`config.mk`:
```
export PLATFORM = ihp-sg13g2
export DESIGN_NAME = adder
export DESIGN_NICKNAME = d
export VERILOG_FILES = /design/src/rtl/adder.sv
export SDC_FILE = /design/constraint.sdc
export NUM_CORES = 1
export LEC_CHECK = 0
export BUFFER_PORTS_ARGS = -buffer_cell sg13g2_buf_2
export CAP_MARGIN = 25
export CORE_ASPECT_RATIO = 0.9
export CORE_MARGIN = 20
export CORE_UTILIZATION = 31
export CTS_CLUSTER_SIZE = 4
export DETAILED_ROUTE_END_ITERATION = 12
export GPL_TIMING_DRIVEN = 0
export SETUP_SLACK_MARGIN = 0.02
export SYNTH_ARGS = -nofsm -noshare
export SYNTH_HDL_FRONTEND = slang
export SYNTH_SLANG_ARGS = --single-unit
```
`constraint.sdc`:
```
create_clock -name clk -period 4.1 [get_ports clk]
set_clock_uncertainty 0.1 [all_clocks]
set_input_delay 0 -clock clk [delete_from_list [all_inputs] [get_ports clk]]
set_output_delay 0 -clock clk [all_outputs]
set_load 0.1 [all_outputs]
```
`src/rtl/adder.sv`:
```
// Multi-cycle binary32 adder: IDLE -> UNPACK -> ALIGN -> ADD -> NORM -> ROUND, round-to-nearest-even.
// Define ADDER_SUBNORMAL_EN for gradual underflow; the default build flushes subnormals to zero.
module adder (
    input  logic        clk,
    input  logic        reset,
    input  logic [31:0] A,
    input  logic [31:0] B,
    input  logic        En,
    output logic [31:0] Sum,
    output logic        Ready
);

    typedef enum logic [2:0] {
        S_IDLE, S_UNPACK, S_ALIGN, S_ADD, S_NORM, S_ROUND
    } state_t;

    state_t r_state;
    state_t w_next;
    logic   w_accept;
    logic   w_done;

    // Pipeline-of-one datapath registers, one group per FSM stage
    logic [31:0] r_a, r_b;
    logic        r_special;
    logic [31:0] r_special_val;
    logic        r_sx, r_sub;
    logic [9:0]  r_ex, r_ey;
    logic [23:0] r_mx, r_my;
    logic [26:0] r_my_al;
    logic [27:0] r_add;
    logic [26:0] r_man;
    logic [9:0]  r_en;
    logic        r_zero, r_zero_sign;
    logic [31:0] r_sum;
    logic        r_ready;

    function automatic logic [4:0] lzc27(input logic [26:0] v);
        logic [4:0] n;
        n = 5'd27;
        for (int i = 0; i < 27; i++) begin
            if (v[i]) n = 5'(26 - i);
        end
        return n;
    endfunction

    // ---------------- FSM ----------------
    // NOTE: sequential state uses non-blocking assignments so every flop samples pre-edge values.
    always_ff @(posedge clk) begin
        if (reset) r_state <= S_IDLE;
        else       r_state <= w_next;
    end

    always_comb begin
        w_next = r_state;
        case (r_state)
            S_IDLE:   if (En) w_next = S_UNPACK;
            S_UNPACK: w_next = S_ALIGN;
            S_ALIGN:  w_next = S_ADD;
            S_ADD:    w_next = S_NORM;
            S_NORM:   w_next = S_ROUND;
            S_ROUND:  w_next = S_IDLE;
            default:  w_next = S_IDLE;
        endcase
    end

    always_comb begin
        w_accept = (r_state == S_IDLE) && En && !reset;
        w_done   = (r_state == S_ROUND);
    end

    // ---------------- UNPACK ----------------
    logic [7:0]  w_ea, w_eb;
    logic [22:0] w_fa, w_fb;
    logic        w_nan_a, w_nan_b, w_inf_a, w_inf_b, w_zero_a, w_zero_b;
    logic [9:0]  w_exp_a, w_exp_b;
    logic [23:0] w_sig_a, w_sig_b;
    logic        w_spec;
    logic [31:0] w_spec_val;

    // NOTE: every always_comb output gets a default first so no path can infer a latch.
    always_comb begin
        w_ea    = r_a[30:23];
        w_eb    = r_b[30:23];
        w_fa    = r_a[22:0];
        w_fb    = r_b[22:0];
        w_nan_a = (w_ea == 8'hFF) && (w_fa != '0);
        w_nan_b = (w_eb == 8'hFF) && (w_fb != '0);
        w_inf_a = (w_ea == 8'hFF) && (w_fa == '0);
        w_inf_b = (w_eb == 8'hFF) && (w_fb == '0);
        w_sig_a = {(w_ea != 8'h00), w_fa};
        w_sig_b = {(w_eb != 8'h00), w_fb};
`ifdef ADDER_SUBNORMAL_EN
        w_zero_a = (r_a[30:0] == '0);
        w_zero_b = (r_b[30:0] == '0);
        w_exp_a  = (w_ea == 8'h00) ? 10'd1 : {2'b00, w_ea};
        w_exp_b  = (w_eb == 8'h00) ? 10'd1 : {2'b00, w_eb};
`else
        w_zero_a = (w_ea == 8'h00);
        w_zero_b = (w_eb == 8'h00);
        w_exp_a  = {2'b00, w_ea};
        w_exp_b  = {2'b00, w_eb};
`endif
        w_spec     = 1'b1;
        w_spec_val = 32'h0000_0000;
        if (w_nan_a || w_nan_b || (w_inf_a && w_inf_b && (r_a[31] != r_b[31])))
            w_spec_val = 32'h7FC0_0000;
        else if (w_inf_a)               w_spec_val = r_a;
        else if (w_inf_b)               w_spec_val = r_b;
        else if (w_zero_a && w_zero_b)  w_spec_val = {r_a[31] & r_b[31], 31'h0};
        else if (w_zero_a)              w_spec_val = r_b;
        else if (w_zero_b)              w_spec_val = r_a;
        else                            w_spec     = 1'b0;
    end

    // ---------------- ALIGN ----------------
    logic [9:0]  w_shift;
    logic [49:0] w_wide;
    logic [26:0] w_y_al;

    always_comb begin
        w_shift = r_ex - r_ey;
        w_wide  = {r_my, 26'h0} >> w_shift[4:0];
        if (w_shift >= 10'd26) w_y_al = {26'h0, |r_my};
        else                   w_y_al = {w_wide[49:24], |w_wide[23:0]};
    end

    // ---------------- ADD ----------------
    logic [27:0] w_add;

    always_comb begin
        if (r_sub) w_add = {1'b0, r_mx, 3'b000} - {1'b0, r_my_al};
        else       w_add = {1'b0, r_mx, 3'b000} + {1'b0, r_my_al};
    end

    // ---------------- NORM ----------------
    logic [4:0]  w_lzc;
    logic [26:0] w_man;
    logic [9:0]  w_en;
    logic        w_zero, w_zero_sign;
`ifdef ADDER_SUBNORMAL_EN
    logic [4:0]  w_shamt;
`endif

    always_comb begin
        w_lzc       = lzc27(r_add[26:0]);
        w_man       = r_add[26:0];
        w_en        = r_ex;
        w_zero      = 1'b0;
        w_zero_sign = 1'b0;
`ifdef ADDER_SUBNORMAL_EN
        w_shamt     = 5'd0;
`endif
        if (r_add == '0) begin
            w_zero = 1'b1;
        end else if (r_add[27]) begin
            w_man = {r_add[27:2], r_add[1] | r_add[0]};
            w_en  = r_ex + 10'd1;
        end else begin
`ifdef ADDER_SUBNORMAL_EN
            // Left shift stops at exponent 1; a leftover leading zero means a subnormal result
            if ({5'b0, w_lzc} < r_ex) w_shamt = w_lzc;
            else                      w_shamt = 5'(r_ex - 10'd1);
            w_man = r_add[26:0] << w_shamt;
            w_en  = r_ex - {5'b0, w_shamt};
`else
            if ({5'b0, w_lzc} >= r_ex) begin
                w_zero      = 1'b1;
                w_zero_sign = r_sx;
            end else begin
                w_man = r_add[26:0] << w_lzc;
                w_en  = r_ex - {5'b0, w_lzc};
            end
`endif
        end
    end

    // ---------------- ROUND ----------------
    logic        w_up;
    logic [24:0] w_rsig;
    logic [23:0] w_fsig;
    logic [9:0]  w_fexp;
    logic [31:0] w_result;

    always_comb begin
        w_up   = r_man[2] & (r_man[1] | r_man[0] | r_man[3]);
        w_rsig = {1'b0, r_man[26:3]} + {24'h0, w_up};
        if (w_rsig[24]) begin
            w_fsig = w_rsig[24:1];
            w_fexp = r_en + 10'd1;
        end else begin
            w_fsig = w_rsig[23:0];
            w_fexp = r_en;
        end
        if (r_special)             w_result = r_special_val;
        else if (r_zero)           w_result = {r_zero_sign, 31'h0};
        else if (w_fexp >= 10'd255) w_result = {r_sx, 8'hFF, 23'h0};
        else                       w_result = {r_sx, (w_fsig[23] ? w_fexp[7:0] : 8'h00), w_fsig[22:0]};
    end

    // ---------------- Datapath registers ----------------
    // NOTE: datapath registers carry no reset; every one is written before it is read in an operation.
    always_ff @(posedge clk) begin
        if (w_accept) begin
            r_a <= A;
            r_b <= B;
        end
        case (r_state)
            S_UNPACK: begin
                r_special     <= w_spec;
                r_special_val <= w_spec_val;
                r_sub         <= r_a[31] ^ r_b[31];
                if (r_a[30:0] >= r_b[30:0]) begin
                    r_sx <= r_a[31]; r_ex <= w_exp_a; r_mx <= w_sig_a;
                    r_ey <= w_exp_b; r_my <= w_sig_b;
                end else begin
                    r_sx <= r_b[31]; r_ex <= w_exp_b; r_mx <= w_sig_b;
                    r_ey <= w_exp_a; r_my <= w_sig_a;
                end
            end
            S_ALIGN: r_my_al <= w_y_al;
            S_ADD:   r_add   <= w_add;
            S_NORM: begin
                r_man       <= w_man;
                r_en        <= w_en;
                r_zero      <= w_zero;
                r_zero_sign <= w_zero_sign;
            end
            default: ;
        endcase
    end

    always_ff @(posedge clk) begin
        if (reset) begin
            r_sum   <= 32'h0;
            r_ready <= 1'b0;
        end else if (w_accept) begin
            r_ready <= 1'b0;
        end else if (w_done) begin
            r_sum   <= w_result;
            r_ready <= 1'b1;
        end
    end

    assign Sum   = r_sum;
    assign Ready = r_ready;

endmodule

```
# Word-level counts from Yosys, hierarchy flattened
# Cells that the tools add are included.
word_totals:
  register_bits: 297
  in_bits: 67
  out_inout_bits: 33
  word_cells: 134
op_classes:
  addsub: 7
  n_lt_le_gt_ge: 4
  eq_ne: 9
  shifts: 2
  n_mux: 56
  bitwise_logic: 8
  n_reduce_logical: 28
op_table:
  columns: ["operator", "n"]
  rows:
  - ["32-bit 2-to-1 mux", 7]
  - ["5-bit 2-to-1 mux", 26]
  - ["27-bit 2-to-1 mux", 3]
  - ["24-bit 2-to-1 mux", 3]
  - ["50-bit by 5-bit right shift with 50-bit output", 1]
  - ["24-bit OR reduction", 2]
  - ["23-bit logical NOT", 2]
  - ["23-bit nonzero test", 2]
  - ["10-bit 2-to-1 mux", 4]
  - ["31-bit >= comparator", 1]
  - ["31-bit 2-to-1 mux", 1]
  - ["27-bit by 27-bit adder with 28-bit output", 1]
  - ["28-bit logical NOT", 1]
  - ["28-bit 2-to-1 mux", 1]
  - ["27-bit by 27-bit subtractor with 28-bit output", 1]
  - ["27-bit by 5-bit left shift with 27-bit output", 1]
  - ["24-bit by 1-bit adder with 25-bit output", 1]
  - ["8-bit 2-to-1 mux", 3]
  - ["10-bit by 1-bit adder with 10-bit output, second input constant", 2]
  - ["8-bit == test, second input constant", 2]
  - ["8-bit logical NOT", 2]
  - ["8-bit nonzero test", 2]
  - ["3-bit one-hot mux with 5 select lines", 1]
  - ["10-bit by 5-bit >= comparator with 1-bit output, second input constant", 1]
  - ["23 further kinds", 43]

# Longest topological paths before layout
# Gate-level depths: netlist (run 1).
depth:
  depth_word: 31
  ltp_mapped: 19
  mapped_depth_nobuf: 13

# Worst setup path after synthesis (run 1)
# No wires, ideal clock.
synth_path:
  path_type: "reg2reg"
  from: "register r_man[2]"
  to: "register r_sum[30] (netlist: Sum[30])"
  arrival_time_ns: 2.188
  t_required_ns: 3.862
  slack_ns: 1.674
  stages_incl_launch_ff: 17
  path_buffers: 4
  period_less_slack_ns: 2.426
  cell_sequence: "dfrbpq_1 buf_8 and4_1 buf_8 nand4_1 nor4_2 nand4_1 nor4_2 and4_1 buf_8 nand4_1 buf_4 inv_8 and4_1 xor2_1 a22oi_1 a221oi_1"
synth_via:
  elab_chain_cells: 7
  word_cells_on_any_way: 9
  classes_between: "1 x add/sub; 1 x order compare; 6 x mux; 1 x bitwise"
synth_lines:
  columns: ["element", "line_no", "rtl"]
  rows:
  - ["start: declaration", "31", "logic [26:0] r_man;"]
  - ["start signal: assignment", "223", "r_man <= w_man;"]
  - ["1-bit bitwise AND (*)", "185", "w_up = r_man[2] & (r_man[1] | r_man[0] | r_man[3]);"]
  - ["24-bit by 1-bit adder with 25-bit output (*)", "186", "w_rsig = {1'b0, r_man[26:3]} + {24'h0, w_up};"]
  - ["10-bit 2-to-1 mux or 24-bit 2-to-1 mux (tied branches)", "187", "if (w_rsig[24]) begin"]
  - ["10-bit by 8-bit >= comparator with 1-bit output or 8-bit 2-to-1 mux (tied branches)", "196, 197", null]
  - ["31-bit 2-to-1 mux (*)", "196", "else if (w_fexp >= 10'd255) w_result = {r_sx, 8'hFF, 23'h0};"]
  - ["32-bit 2-to-1 mux (*)", "195", "else if (r_zero) w_result = {r_zero_sign, 31'h0};"]
  - ["32-bit 2-to-1 mux (*)", "194", "if (r_special) w_result = r_special_val;"]
  - ["end signal: assignment", "239", "r_sum <= w_result;"]
  - ["end: declaration", "34", "logic [31:0] r_sum;"]
# Mark *: on every way between the ends. The rest lies on a longest branch, timed or not.
# A chain may end at the register's enable or synchronous reset.

# Worst setup path in the final report (run 1)
layout_path:
  from: "register r_b[30]"
  to: "register r_mx[21]"
layout_via:
  elab_chain_cells: 2
layout_lines:
  columns: ["element", "line_no", "rtl"]
  rows:
  - ["start: declaration", "23", "logic [31:0] r_a, r_b;"]
  - ["start signal: assignment", "205", "r_b <= B;"]
  - ["31-bit >= comparator", "212", "if (r_a[30:0] >= r_b[30:0]) begin"]
  - ["24-bit 2-to-1 mux", "212", null]
  - ["end signal: assignment", "213", "r_sx <= r_a[31]; r_ex <= w_exp_a; r_mx <= w_sig_a;"]
  - ["end signal: assignment", "216", "r_sx <= r_b[31]; r_ex <= w_exp_b; r_mx <= w_sig_b;"]
  - ["end: declaration", "28", "logic [23:0] r_mx, r_my;"]
# No other way between the ends.

==> summary.md, run 1 <==
| Metric | Value |
|---|---|
| Outcome | `complete, but fails checks` |
| Failing checks | `fanout limit` |
| Total CTS buffers | `91` |
| Wire length per cell | `~30 um` |
| Leading cell type in the layout, fill and taps excluded | `sg13g2_buf_1` |
| CTS tree | `done` |
| Number of instances in the synthesized netlist | `2541` |
| RSZ-0062 raised after global routing | `no` |
| Number of vias after detailed routing | `20184` |
| Share of synthesized area occupied by flip-flops and latches | `0.375` |
| GRT Residual Overflow | `0` |
| Lkg Pwr | `a little under 5000 nW` |
| Dominant cell type by area after synthesis | `sg13g2_dfrbpq_1` |
| Logic pwr share | `0.500` |
| FF+latch count, synth | `293` |
| Post-detail-place hpwl | `about 79000 um` |
| Max-cap viol count | `0` |
| Setup crit start kind | `flip-flop` |
| Yosys top cell area share | `0.375` |
| Worst skew pair latency | `0.32 ns` |
| Number of core rows | `87` |
| Number of distinct library cell variants in the gate-level netlist after synthesis | `38` |
| Antenna-violating nets left | `0` |
| Final Hold Fails | `0` |
| Number of DRC markers in iteration 0 | `~1300` |
| Wire length the detailed router placed on Metal2 | `45500 um` |
| Chip Height | `~370 um` |
| Sequential group share of total power | `0.267` |
| Remaining routing DRC violations | `0` |
| Pins over their fanout limit | `1` |
| Kind of capture point of the worst setup path | `flip-flop` |
| Pwr dens | `between 400 and 500 nW/um^2` |
| Footprint of the multi-input gates | `20500 um^2` |
| Clock tree root buffer cell | `sg13g2_buf_16` |
| Slew at the pin with the worst max-slew slack | `approximately 0.43 ns` |
| Commonest register cell after synthesis | `sg13g2_dfrbpq_1` |
| All-layer global routing usage | `0.0825` |
| Power after layout | `20.1 mW` |
| Count of boundary I/O pins | `100` |
| Global-route wire length before repair | `147000 um` |
| Clock power frac | `0.233` |
| Worst Setup Path Type | `flip-flop to flip-flop` |
| Placeable core area | `122000 um^2` |
| Total number of tap cells | `0` |
| Sequential cell area in the final layout | `14400 um^2` |
| IR Drop Worst-Case VDD | `15100 uV` |
| Proportion of layout cells with a drive suffix above 1 | `0.0866` |
| Sw Share | `0.350` |
| Arrival time at the worst endpoint | `3.63 ns` |
| Antenna violations before repair | `0` |
| Area overhead of the layout relative to synthesis | `25.2%` |
| Number of clock sinks | `293` |
| Fillers | `7537` |
| Maximum number of pins on one net before global-route repair | `17` |
| Post-synthesis area per instance | `15.1 um^2` |
| Maximum fanout along the worst path | `8` |
| Buffers from clock root to sink, at most | `3` |
| Initial cell density of the core | `0.315` |
| Number of diodes added for antenna fixing | `0` |
| Final Max Slew Viols | `0` |
| 1st-pass router iterations | `5` |
| Total die area | `153000 um^2` |
| Routed wire length on Metal4 | `between 4000 and 5000 um` |
| Maximum clock frequency | `between 200 and 300 MHz` |
| Final-stage net count | `3317` |
| Input/output buffers | `98` |
| Number of cells upsized or downsized after cts | `0` |
| Internal Pwr Total | `13.1 mW` |
| Horizontal die dimension | `411 um` |
| Max-slew headroom at the worst pin | `0.829` |
| Avg Vias per Cell | `6.20` |
| Routed length on Metal3 | `48700 um` |
| Final setup TNS | `0 ns` |
| Yosys warning total | `1` |
| Commonest cells after routing, fill and taps aside | `420 x sg13g2_buf_1, 313 x sg13g2_mux2_1, 293 x sg13g2_dfrbpq_1, 293 x sg13g2_tiehi, 277 x sg13g2_o21ai_1` |
| Ratio of final minimum period to clock period | `0.862` |
| Top post-synthesis cells by area | `sg13g2_dfrbpq_1 37%, sg13g2_mux2_1 15%, sg13g2_o21ai_1 6.6%, sg13g2_buf_1 4.9%, sg13g2_nand2_1 4.2%` |
| Classification of the worst-slack hold path | `input port to flip-flop` |
| Final core utilization | `0.394` |
| Final wirelength | `99300 um` |
| Post-layout min period | `3.53 ns` |
| Psw | `7.05 mW` |
| Routability Congestion | `0.529` |
| CTS H-tree depth | `4` |
| Vias in the first global route | `20091` |
| Synth Cell Area | `roughly 38000 um^2` |
| Required time reported for the critical path endpoint | `roughly 4.2 ns` |
| CTS clk-pin slew, worst paths | `around 0.020 ns` |
| Total of endpoints with negative setup slack in the final report | `0` |
[repair_timing]
item | 4_1_cts | 5_1_grt
hold endpoints to repair | 68 | 0
endpoints found under the setup margin | 0 | 0
setup buffers | 0 | 0
hold buffers | 66 | 0
[final timing paths]
check | start | end | slack, ns | cells after the start
min reg2reg | r_man[10] | r_man[10] | 0.18 | 2
max | r_b[30] | r_mx[21] | 0.57 | 16
min | A[4] | r_a[4] | 0.14 | 3
max reg2reg | r_b[30] | r_mx[21] | 0.57 | 16
[power groups by stage]
stage	clock network, mW	registers (mW)	logic, mW
after floorplan	0	5.29	7.37
after global placement	0	5.36	9.33
after detailed placement	0	5.39	9.79
after CTS	4.70	5.36	9.89
after global routing	4.83	5.42	10.9
final	4.69	5.37	10.1
[logic make-up after synthesis]
logic type	after synthesis	share of synthesized area
compound gates	592	0.155
flops	293	0.375
simple gates	773	0.176
buf+inv	453	0.0904
other cells	1	0.000189
xor+xnor	98	0.0371
mux	331	0.166
[state kept, by name (all words and copies together) (netlist names), 3 cells and up]
signal         count
Sum               32
r_a               32
r_add             28
r_b               32
r_en              10
r_ex               8
r_ey               8
r_man             27
r_mx              24
r_my              24
r_my_al           27
r_special_val     32
r_state            3
[stage by stage]
stage                     cell area, um^2  worst slack (ns)  instances  hold slack, ns
final                               48000             0.567       3256           0.139
after global routing                48000             0.357       3256          0.0973
after CTS                           48000             0.669       3256          0.0950
after detailed placement            42500             0.688       3091          0.0929
after global placement              41300              1.07       2931          0.0917
after floorplan                     40400              1.67       2833          0.0313
[critical path, stage by stage (launching register included)]
cell and delay, ns:
sg13g2_dfrbpq_1 0.16, sg13g2_buf_1 0.19, sg13g2_buf_1 0.22, sg13g2_nand2b_1 0.12, sg13g2_nand2b_1 0.06, sg13g2_a221oi_1 0.19
sg13g2_nand3_1 0.27, sg13g2_nor4_1 0.30, sg13g2_nand4_1 0.45, sg13g2_and3_1 0.18, sg13g2_buf_1 0.13, sg13g2_buf_2 0.14
sg13g2_buf_1 0.19, sg13g2_buf_2 0.15, sg13g2_buf_1 0.23, sg13g2_mux2_1 0.19, sg13g2_mux2_1 0.11
[cell type report]
type / count / area share
Multi-Input combinational cell: 1794 / 0.427
Sequential cell: 293 / 0.299
Clock buffer: 97 / 0.0917
Timing Repair Buffer: 324 / 0.0652
Buffer: 336 / 0.0586
Tie cell: 293 / 0.0443
Inverter: 117 / 0.0135
Clock inverter: 2 / 0.000265
[cell usage after synthesis (65+ instances only)]
cell type,n
sg13g2_a21oi_1,134
sg13g2_a22oi_1,80
sg13g2_buf_1,260
sg13g2_dfrbpq_1,293
sg13g2_inv_1,116
sg13g2_mux2_1,313
sg13g2_nand2_1,223
sg13g2_nand3_1,72
sg13g2_nor2_1,116
sg13g2_nor3_1,65
sg13g2_o21ai_1,277
sg13g2_xnor2_1,75
[per-layer routing]
layer / up-vias / share of wire / GRT usage
Metal5: - / 0.0048 / 0.000877
Metal4: 20 / 0.047 / 0.00320
Metal3: 665 / 0.49 / 0.147
Metal2: 9352 / 0.46 / 0.182
Metal1: 10147 / - / -
Power figures use the tool's default switching activity.
==> run 2: changes to the inputs <==
Settings changed: CAP_MARGIN 25 to 0, SKIP_LAST_GASP from default to 1.
Clock period 4.1 ns to 3.1 ns, I/O delays scaled along.
==> run 2 against run 1 <==
Effect of this change: routed wire length increased by 0.16%; via count down 0.18%; sequential cell count is the same; combinational power increased by 33%; sequential power up 33%; non-clock buffer count stayed put; clock power rose by 32%; largest power group unchanged; the flow still finishes with violations (fanout limit); cell count is the same; highest routed layer unchanged; maximum frequency grew 21%; clock-buffer cell count unchanged; first-iteration DRC count is 4.8% higher.
==> summary.md, run 2 (synthesized netlist as in run 1, its figures left out) <==
| Metric | Value |
|---|---|
| Final wirelength | `99500 um (was 99300 um)` |
| Inst Count DP | `3091 (unchanged)` |
| Pwr dens | `556 nW/um^2 (was 420 nW/um^2)` |
| Failing checks | `fanout limit (unchanged)` |
| Delay of the slowest cell on the worst path | `0.17 ns (was 0.45 ns)` |
| Final-stage net count | `3317 (unchanged)` |
| Slowest cell on the critical path | `sg13g2_mux2_1 (was sg13g2_nand4_1)` |
| Total number of tap cells | `0 (unchanged)` |
| Required time reported for the critical path endpoint | `3.18 ns (was 4.19 ns)` |
| GRT Residual Overflow | `0 (unchanged)` |
| Commonest cells after routing, fill and taps aside | `393 x sg13g2_buf_1, 313 x sg13g2_mux2_1, 293 x sg13g2_tiehi (was 420 x sg13g2_buf_1, 313 x sg13g2_mux2_1, 293 x sg13g2_dfrbpq_1, 293 x sg13g2_tiehi, 277 x sg13g2_o21ai_1)` |
| Setup slack after layout | `0.176 ns (was 0.567 ns)` |
| Wire length the detailed router placed on Metal2 | `45800 um (was 45500 um)` |
| Worst reg2reg path startpoint | `r_add[3] (was r_b[30])` |
| Most used cell, CP | `sg13g2_buf_4 (was sg13g2_buf_1)` |
| Vias in the first global route | `20089 (was 20091)` |
| Final Max Slew Viols | `0 (unchanged)` |
| Number of DRC markers in iteration 0 | `1344 (was 1283)` |
| Final core utilization | `0.395 (was 0.394)` |
| Lkg Pwr | `4920 nW (was 4930 nW)` |
| Routed wire length on Metal4 | `4440 um (was 4640 um)` |
| Cell-by-cell trace of the critical path | `buf_4 -> buf_1 -> or2_1 -> o21ai_1 -> a21oi_1 -> nor3_2 -> nor3_1 -> buf_4 -> buf_2 -> or3_1 -> and3_1 -> buf_2 -> o21ai_1 -> nand3b_1 -> buf_2 -> a21oi_1 -> buf_4 -> buf_8 -> buf_4 -> mux2_1 -> mux2_1 -> o21ai_1 (was buf_1 -> buf_1 -> nand2b_1 -> nand2b_1 -> a221oi_1 -> nand3_1 -> nor4_1 -> nand4_1 -> and3_1 -> buf_1 -> buf_2 -> buf_1 -> buf_2 -> buf_1 -> mux2_1 -> mux2_1)` |
| Setup crit start kind | `flip-flop (unchanged)` |
| Count of boundary I/O pins | `100 (unchanged)` |
| Remaining routing DRC violations | `0 (unchanged)` |
| Horizontal die dimension | `411 um (unchanged)` |
| Wire length per cell | `30.5 um (about the same)` |
| Pins over their fanout limit | `1 (unchanged)` |
| Ratio of final minimum period to clock period | `0.943 (was 0.862)` |
| Place WS | `-0.312 ns (was 0.688 ns)` |
| Number of standard cells in the layout, taps in and fillers out | `3256 (unchanged)` |
| Antenna violations before repair | `0 (unchanged)` |
| Clock tree root buffer cell | `sg13g2_buf_16 (unchanged)` |
| Max-slew headroom at the worst pin | `0.807 (was 0.829)` |
| Number of diodes added for antenna fixing | `0 (unchanged)` |
| 1st-pass router iterations | `5 (unchanged)` |
| Max-cap viol count | `0 (unchanged)` |
| Post-layout min period | `2.92 ns (was 3.53 ns)` |
| Classification of the worst-slack hold path | `input port to flip-flop (unchanged)` |
| IR Drop Worst-Case VDD | `19900 uV (was 15100 uV)` |
| Arrival time at the worst endpoint | `3.01 ns (was 3.63 ns)` |
| Routed length on Metal3 | `48700 um (about the same)` |
| Area overhead of the layout relative to synthesis | `25.6% (was 25.2%)` |
| Chip Height | `374 um (unchanged)` |
| Routability Congestion | `0.529 (unchanged)` |
| RSZ-0062 raised after global routing | `yes (was no)` |
| Origin of the worst setup path | `r_add[3] (was r_b[30])` |
| DR top layer | `Metal5 (unchanged)` |
| Beginning of the worst hold path | `B[7] (was A[4])` |
| Power after layout | `26.8 mW (was 20.1 mW)` |
| Post-detail-place hpwl | `78900 um (unchanged)` |
| Buffers from clock root to sink, at most | `3 (unchanged)` |
| Avg Vias per Cell | `6.19 (was 6.20)` |
| Global-route wire length before repair | `147000 um (about the same)` |
| CTS H-tree depth | `4 (unchanged)` |
| CTS clk-pin slew, worst paths | `0.02 ns (about the same)` |
| Proportion of layout cells with a drive suffix above 1 | `0.0983 (was 0.0866)` |
| CTS tree | `done (unchanged)` |
| Fin area | `48100 um^2 (was 48000 um^2)` |
| Total die area | `153000 um^2 (unchanged)` |
| Hold_ws | `0.139 ns (about the same)` |
| All-layer global routing usage | `0.0825 (about the same)` |
| Maximum fanout along the worst path | `8 (unchanged)` |
| Number of vias after detailed routing | `20148 (was 20184)` |
| Kind of capture point of the worst setup path | `flip-flop (unchanged)` |
| Total CTS buffers | `91 (unchanged)` |
| Worst skew pair latency | `0.32 ns (about the same)` |
| Final Hold Fails | `0 (unchanged)` |
| Antenna-violating nets left | `0 (unchanged)` |
| Number of clock sinks | `293 (unchanged)` |
| Number of core rows | `87 (unchanged)` |
| Maximum clock frequency | `342 MHz (was 283 MHz)` |
| Total of endpoints with negative setup slack in the final report | `0 (unchanged)` |
| Placed standard-cell area | `42500 um^2 (unchanged)` |
| Slew at the pin with the worst max-slew slack | `0.484 ns (was 0.430 ns)` |
| Initial cell density of the core | `0.315 (unchanged)` |
| Input/output buffers | `98 (unchanged)` |
| Worst Setup Path Type | `flip-flop to flip-flop (unchanged)` |
| Maximum number of pins on one net before global-route repair | `17 (unchanged)` |
| Outcome | `complete, but fails checks (unchanged)` |
| Placeable core area | `122000 um^2 (unchanged)` |
| Leading cell type in the layout, fill and taps excluded | `sg13g2_buf_1 (unchanged)` |
| Final setup TNS | `0 ns (unchanged)` |
==> run 2: path summary, 6_finish.rpt <==
path | to | slack (ns) | cells past startpoint
setup reg to reg | r_man[8] | 0.18 | 22
setup / recovery | r_man[8] | 0.18 | 22
hold / removal | r_b[7] | 0.14 | 3
hold reg to reg | r_man[10] | 0.18 | 2
==> run 2: layout make-up <==
class / instances / area [um^2]
tie cells: 293 / 2130
fillers: 7516 / 73600
flip-flops and latches: 293 / 14400
clock inverters: 2 / 12.7
multi-input cells: 1794 / 20500
inverters: 117 / 655
clock buffers: 97 / 4400
repair buffers: 330 / 3270
plain buffers: 330 / 2770
==> run 2: what timing repair did <==
action | in CTS | in global routing
cloned | 0 | 0
hold endpoints to repair | 68 | 0
endpoints found under the setup margin | 38 | 63
setup buffers | 2 | 4
pin swaps | 2 | 7
resized for setup | 13 | 31
hold buffers | 66 | 0
==> run 2: worst max-delay path, delay by kind of cell, from the launching register on <==
family	cells	cell delay (ns)
AOI/OAI and AO/OA	5	0.52
buffers and inverters	9	1.04
DFF	1	0.16
muxes	2	0.30
and+or+nand+nor	6	0.66
==> run 2: routing by layer <==
layer | global-route usage | vias to the layer above
Metal1 | - | 10145
Metal2 | 0.182 | 9321
Metal3 | 0.147 | 654
Metal4 | 0.00320 | 28
Metal5 | 0.000877 | -
==> run 2: where the power goes <==
part           switching, mW  total, mW  internal, mW
Combinational           7.32       13.4          6.09
Sequential             0.385       7.14          6.75
Clock                   1.67       6.20          4.53
Total                   9.38       26.8          17.4
==> run 3: changes to the inputs <==
Settings changed: ABC_AREA from default to 1.
==> run 3 against run 2 <==
Effect of this change: the flow finishes with violations (fanout limit, setup timing); maximum frequency decreased by 22%; final area decreased by 0.95%; register-to-register slack got worse by 0.81 ns; synthesized area decreased by 7.6%; non-clock buffer count increased by 119; via count increased by 9.4%; critical path depth increased by 14; power decreased by 1.9%; routed wire length increased by 4.6%; synthesized cell count increased by 9.8%; utilization increased by 2.7 points; critical path type unchanged.
==> summary.md, run 3 <==
| Metric | Value |
|---|---|
| Fin area | `47700 um^2 (was 48100 um^2)` |
| Psw | `10.0 mW (was 9.38 mW)` |
| Max-slew headroom at the worst pin | `0.828 (was 0.807)` |
| Number of distinct library cell variants in the gate-level netlist after synthesis | `31 (was 38)` |
| Maximum number of pins on one net before global-route repair | `17 (unchanged)` |
| Slew at the pin with the worst max-slew slack | `0.432 ns (was 0.484 ns)` |
| Input/output buffers | `98 (unchanged)` |
| Leading cell type in the layout, fill and taps excluded | `sg13g2_buf_1 (unchanged)` |
| Final wirelength | `104000 um (was 99500 um)` |
| Proportion of layout cells with a drive suffix above 1 | `0.106 (was 0.0983)` |
| Total of endpoints with negative setup slack in the final report | `45 (was 0)` |
| Leading post-synthesis cells by instance count | `361 x sg13g2_o21ai_1, 354 x sg13g2_nand2_1, 348 x sg13g2_nor2_1, 342 x sg13g2_a21oi_1, 300 x sg13g2_inv_1 (was 313 x sg13g2_mux2_1, 293 x sg13g2_dfrbpq_1, 277 x sg13g2_o21ai_1, 260 x sg13g2_buf_1, 223 x sg13g2_nand2_1)` |
| 1st-pass router iterations | `5 (unchanged)` |
| Post-synthesis area per instance | `12.7 um^2 (was 15.1 um^2)` |
| Avg Vias per Cell | `5.97 (was 6.19)` |
| CTS tree | `done (unchanged)` |
| Wire length per cell | `28.2 um (was 30.5 um)` |
| Routability Congestion | `0.573 (was 0.529)` |
| Pwr dens | `551 nW/um^2 (was 556 nW/um^2)` |
| Initial cell density of the core | `0.313 (was 0.315)` |
| Internal Pwr Total | `16.2 mW (was 17.4 mW)` |
| Delay of the slowest cell on the worst path | `0.21 ns (was 0.17 ns)` |
| Setup crit start kind | `flip-flop (unchanged)` |
| Worst Setup Path Type | `flip-flop to flip-flop (unchanged)` |
| Maximum clock frequency | `268 MHz (was 342 MHz)` |
| Area overhead of the layout relative to synthesis | `34.7% (was 25.6%)` |
| GRT Residual Overflow | `0 (unchanged)` |
| Power after layout | `26.3 mW (was 26.8 mW)` |
| Most used cell, CP | `sg13g2_nand2_2 (was sg13g2_buf_4)` |
| Ratio of final minimum period to clock period | `1.20 (was 0.943)` |
| Synth Cell Area | `35400 um^2 (was 38300 um^2)` |
| Placeable core area | `113000 um^2 (was 122000 um^2)` |
| Antenna violations before repair | `0 (unchanged)` |
| Dominant cell type by area after synthesis | `sg13g2_dfrbpq_1 (unchanged)` |
| All-layer global routing usage | `0.0887 (was 0.0825)` |
| Cell with the most instances after synthesis | `sg13g2_o21ai_1 (was sg13g2_mux2_1)` |
| Yosys warning total | `1 (unchanged)` |
| Yosys top cell area share | `0.406 (was 0.375)` |
| Fillers | `6977 (was 7516)` |
| FF+latch count, synth | `293 (unchanged)` |
| Lkg Pwr | `4390 nW (was 4920 nW)` |
| IR Drop Worst-Case VDD | `26100 uV (was 19900 uV)` |
| Final-stage net count | `3752 (was 3317)` |
| Arrival time at the worst endpoint | `3.82 ns (was 3.01 ns)` |
| Post-layout min period | `3.73 ns (was 2.92 ns)` |
| Final Hold Fails | `0 (unchanged)` |
| Vias in the first global route | `20926 (was 20089)` |
| Logic pwr share | `0.487 (was 0.501)` |
| Horizontal die dimension | `396 um (was 411 um)` |
| Number of clock sinks | `293 (unchanged)` |
| Outcome | `complete, but fails checks (unchanged)` |
| Number of core rows | `84 (was 87)` |
| Antenna-violating nets left | `0 (unchanged)` |
| Total CTS buffers | `91 (unchanged)` |
| Failing checks | `fanout limit, setup timing (was fanout limit)` |
| Share of synthesized area occupied by flip-flops and latches | `0.406 (was 0.375)` |
| Clock tree root buffer cell | `sg13g2_buf_16 (unchanged)` |
| Required time reported for the critical path endpoint | `3.19 ns (was 3.18 ns)` |
| Maximum fanout along the worst path | `4 (was 8)` |
| Worst skew pair latency | `0.32 ns (about the same)` |
| Kind of capture point of the worst setup path | `flip-flop (unchanged)` |
| Number of vias after detailed routing | `22032 (was 20148)` |
| Sw Share | `0.382 (was 0.351)` |
| Buffers from clock root to sink, at most | `3 (unchanged)` |
| Total number of tap cells | `0 (unchanged)` |
| Placed standard-cell area | `39400 um^2 (was 42500 um^2)` |
| CTS H-tree depth | `4 (unchanged)` |
| Number of instances in the synthesized netlist | `2791 (was 2541)` |
| RSZ-0062 raised after global routing | `yes (unchanged)` |
| Count of boundary I/O pins | `100 (unchanged)` |
| Pins over their fanout limit | `1 (unchanged)` |
| Commonest cells after routing, fill and taps aside | `566 x sg13g2_buf_1, 361 x sg13g2_o21ai_1, 330 x sg13g2_nor2_1 (was 393 x sg13g2_buf_1, 313 x sg13g2_mux2_1, 293 x sg13g2_tiehi)` |
| Commonest register cell after synthesis | `sg13g2_dfrbpq_1 (unchanged)` |
| Slowest cell on the critical path | `sg13g2_nand3b_1 (was sg13g2_mux2_1)` |
| Post-detail-place hpwl | `79800 um (was 78900 um)` |
| Setup slack after layout | `-0.631 ns (was 0.176 ns)` |
| Top post-synthesis cells by area | `sg13g2_dfrbpq_1 41%, sg13g2_o21ai_1 9.3%, sg13g2_a21oi_1 8.8%, sg13g2_nand2_1 7.3%, sg13g2_nor2_1 7.1% (was sg13g2_dfrbpq_1 37%, sg13g2_mux2_1 15%, sg13g2_o21ai_1 6.6%, sg13g2_buf_1 4.9%, sg13g2_nand2_1 4.2%)` |
| Clock power frac | `0.236 (was 0.232)` |
| Number of diodes added for antenna fixing | `0 (unchanged)` |
| Final Max Slew Viols | `0 (unchanged)` |
| Total die area | `143000 um^2 (was 153000 um^2)` |
| Number of DRC markers in iteration 0 | `1730 (was 1344)` |
| Remaining routing DRC violations | `0 (unchanged)` |
| Classification of the worst-slack hold path | `input port to flip-flop (unchanged)` |
| CTS clk-pin slew, worst paths | `0.02 ns (about the same)` |
| Global-route wire length before repair | `148000 um (was 147000 um)` |
| Final setup TNS | `-19.37 ns (was 0 ns)` |
| Chip Height | `361 um (was 374 um)` |
| Sequential group share of total power | `0.277 (was 0.267)` |
| Max-cap viol count | `0 (unchanged)` |
run 3: changes by cell type in the layout (fill, tap and decap cells not counted), sizes merged, moves of 29 or more:
| cell | change |
|---|---|
| mux2 | -287 |
| nor2 | +236 |
| a21oi | +219 |
| inv | +183 |
| nand2 | +142 |
| buf | +119 |
| o21ai | +84 |
| xnor2 | -44 |
| a21o | -37 |
| and2 | -29 |
run 3: metrics by stage:
stage / hold slack, ns / util / cells / setup slack [ns]
after floorplan: -0.0279 / - / 3083 / 0.0421
after global placement: 0.0752 / 0.340 / 3181 / -0.463
after detailed placement: 0.0778 / 0.349 / 3318 / -0.946
after CTS: 0.0855 / 0.403 / 3554 / -0.416
after global routing: 0.0965 / 0.422 / 3691 / -0.830
final: 0.119 / 0.422 / 3691 / -0.631
run 3: path summary, 6_finish.rpt:
| kind | start | to | slack (ns) | depth (start not counted) |
|---|---|---|---|---|
| setup / recovery | r_man[4] | Sum[1] | -0.63 | 36 |
| hold / removal | En | Ready | 0.12 | 3 |
| setup reg to reg | r_man[4] | Sum[1] | -0.63 | 36 |
| hold reg to reg | r_en[9] | r_en[9] | 0.19 | 2 |
run 3: logic make-up after synthesis:
family	Yosys count	share of synthesized area
muxes	26	0.0133
and+or+nand+nor	1030	0.235
DFF	293	0.406
xor gates and xnor gates	46	0.0189
buffers and inverters	570	0.105
other	1	0.000205
AOI/OAI and AO/OA	825	0.222
run 3: worst max-delay path, delay by kind of cell, from the launching register on:
kind	cells	cell delay (ns)
flops	1	0.20
simple gates	27	2.52
buf+inv	7	0.58
compound gates	2	0.22
run 3: final cells by class:
class	instances	area [um^2]	share of cell area
buffer	262	2220	0.0467
clock buffer	97	4400	0.0923
clock inverter	2	12.7	0.000266
inverter	300	1660	0.0349
multi-input combinational	1927	17700	0.372
sequential	293	14400	0.301
tie	293	2130	0.0446
timing repair buffer	517	5140	0.108
run 3: power by group through the flow:
stage               logic, mW  clock network [mW]  registers [mW]
detailed placement       10.9                   0            7.24
floorplan                7.68                   0            7.16
global route             13.9                6.38            7.34
finish                   12.8                6.20            7.26
CTS                      11.1                6.20            7.21
global placement         10.4                   0            7.22
run 3: repair_timing:
action | CTS | global route
gates resized for setup | 15 | 190
pin swaps | 17 | 79
cloned | 0 | 0
setup buffers | 72 | 165
hold endpoints to repair | 68 | 0
setup endpoints to repair | 68 | 79
hold buffers | 66 | 0
run 3: layer usage:
layer | global-route usage | wire [um] | vias up
Metal5 | 0.00658 | 2240 | -
Metal4 | 0.00310 | 7040 | 63
Metal3 | 0.154 | 48100 | 1069
Metal2 | 0.194 | 46600 | 9964
Metal1 | - | - | 10936
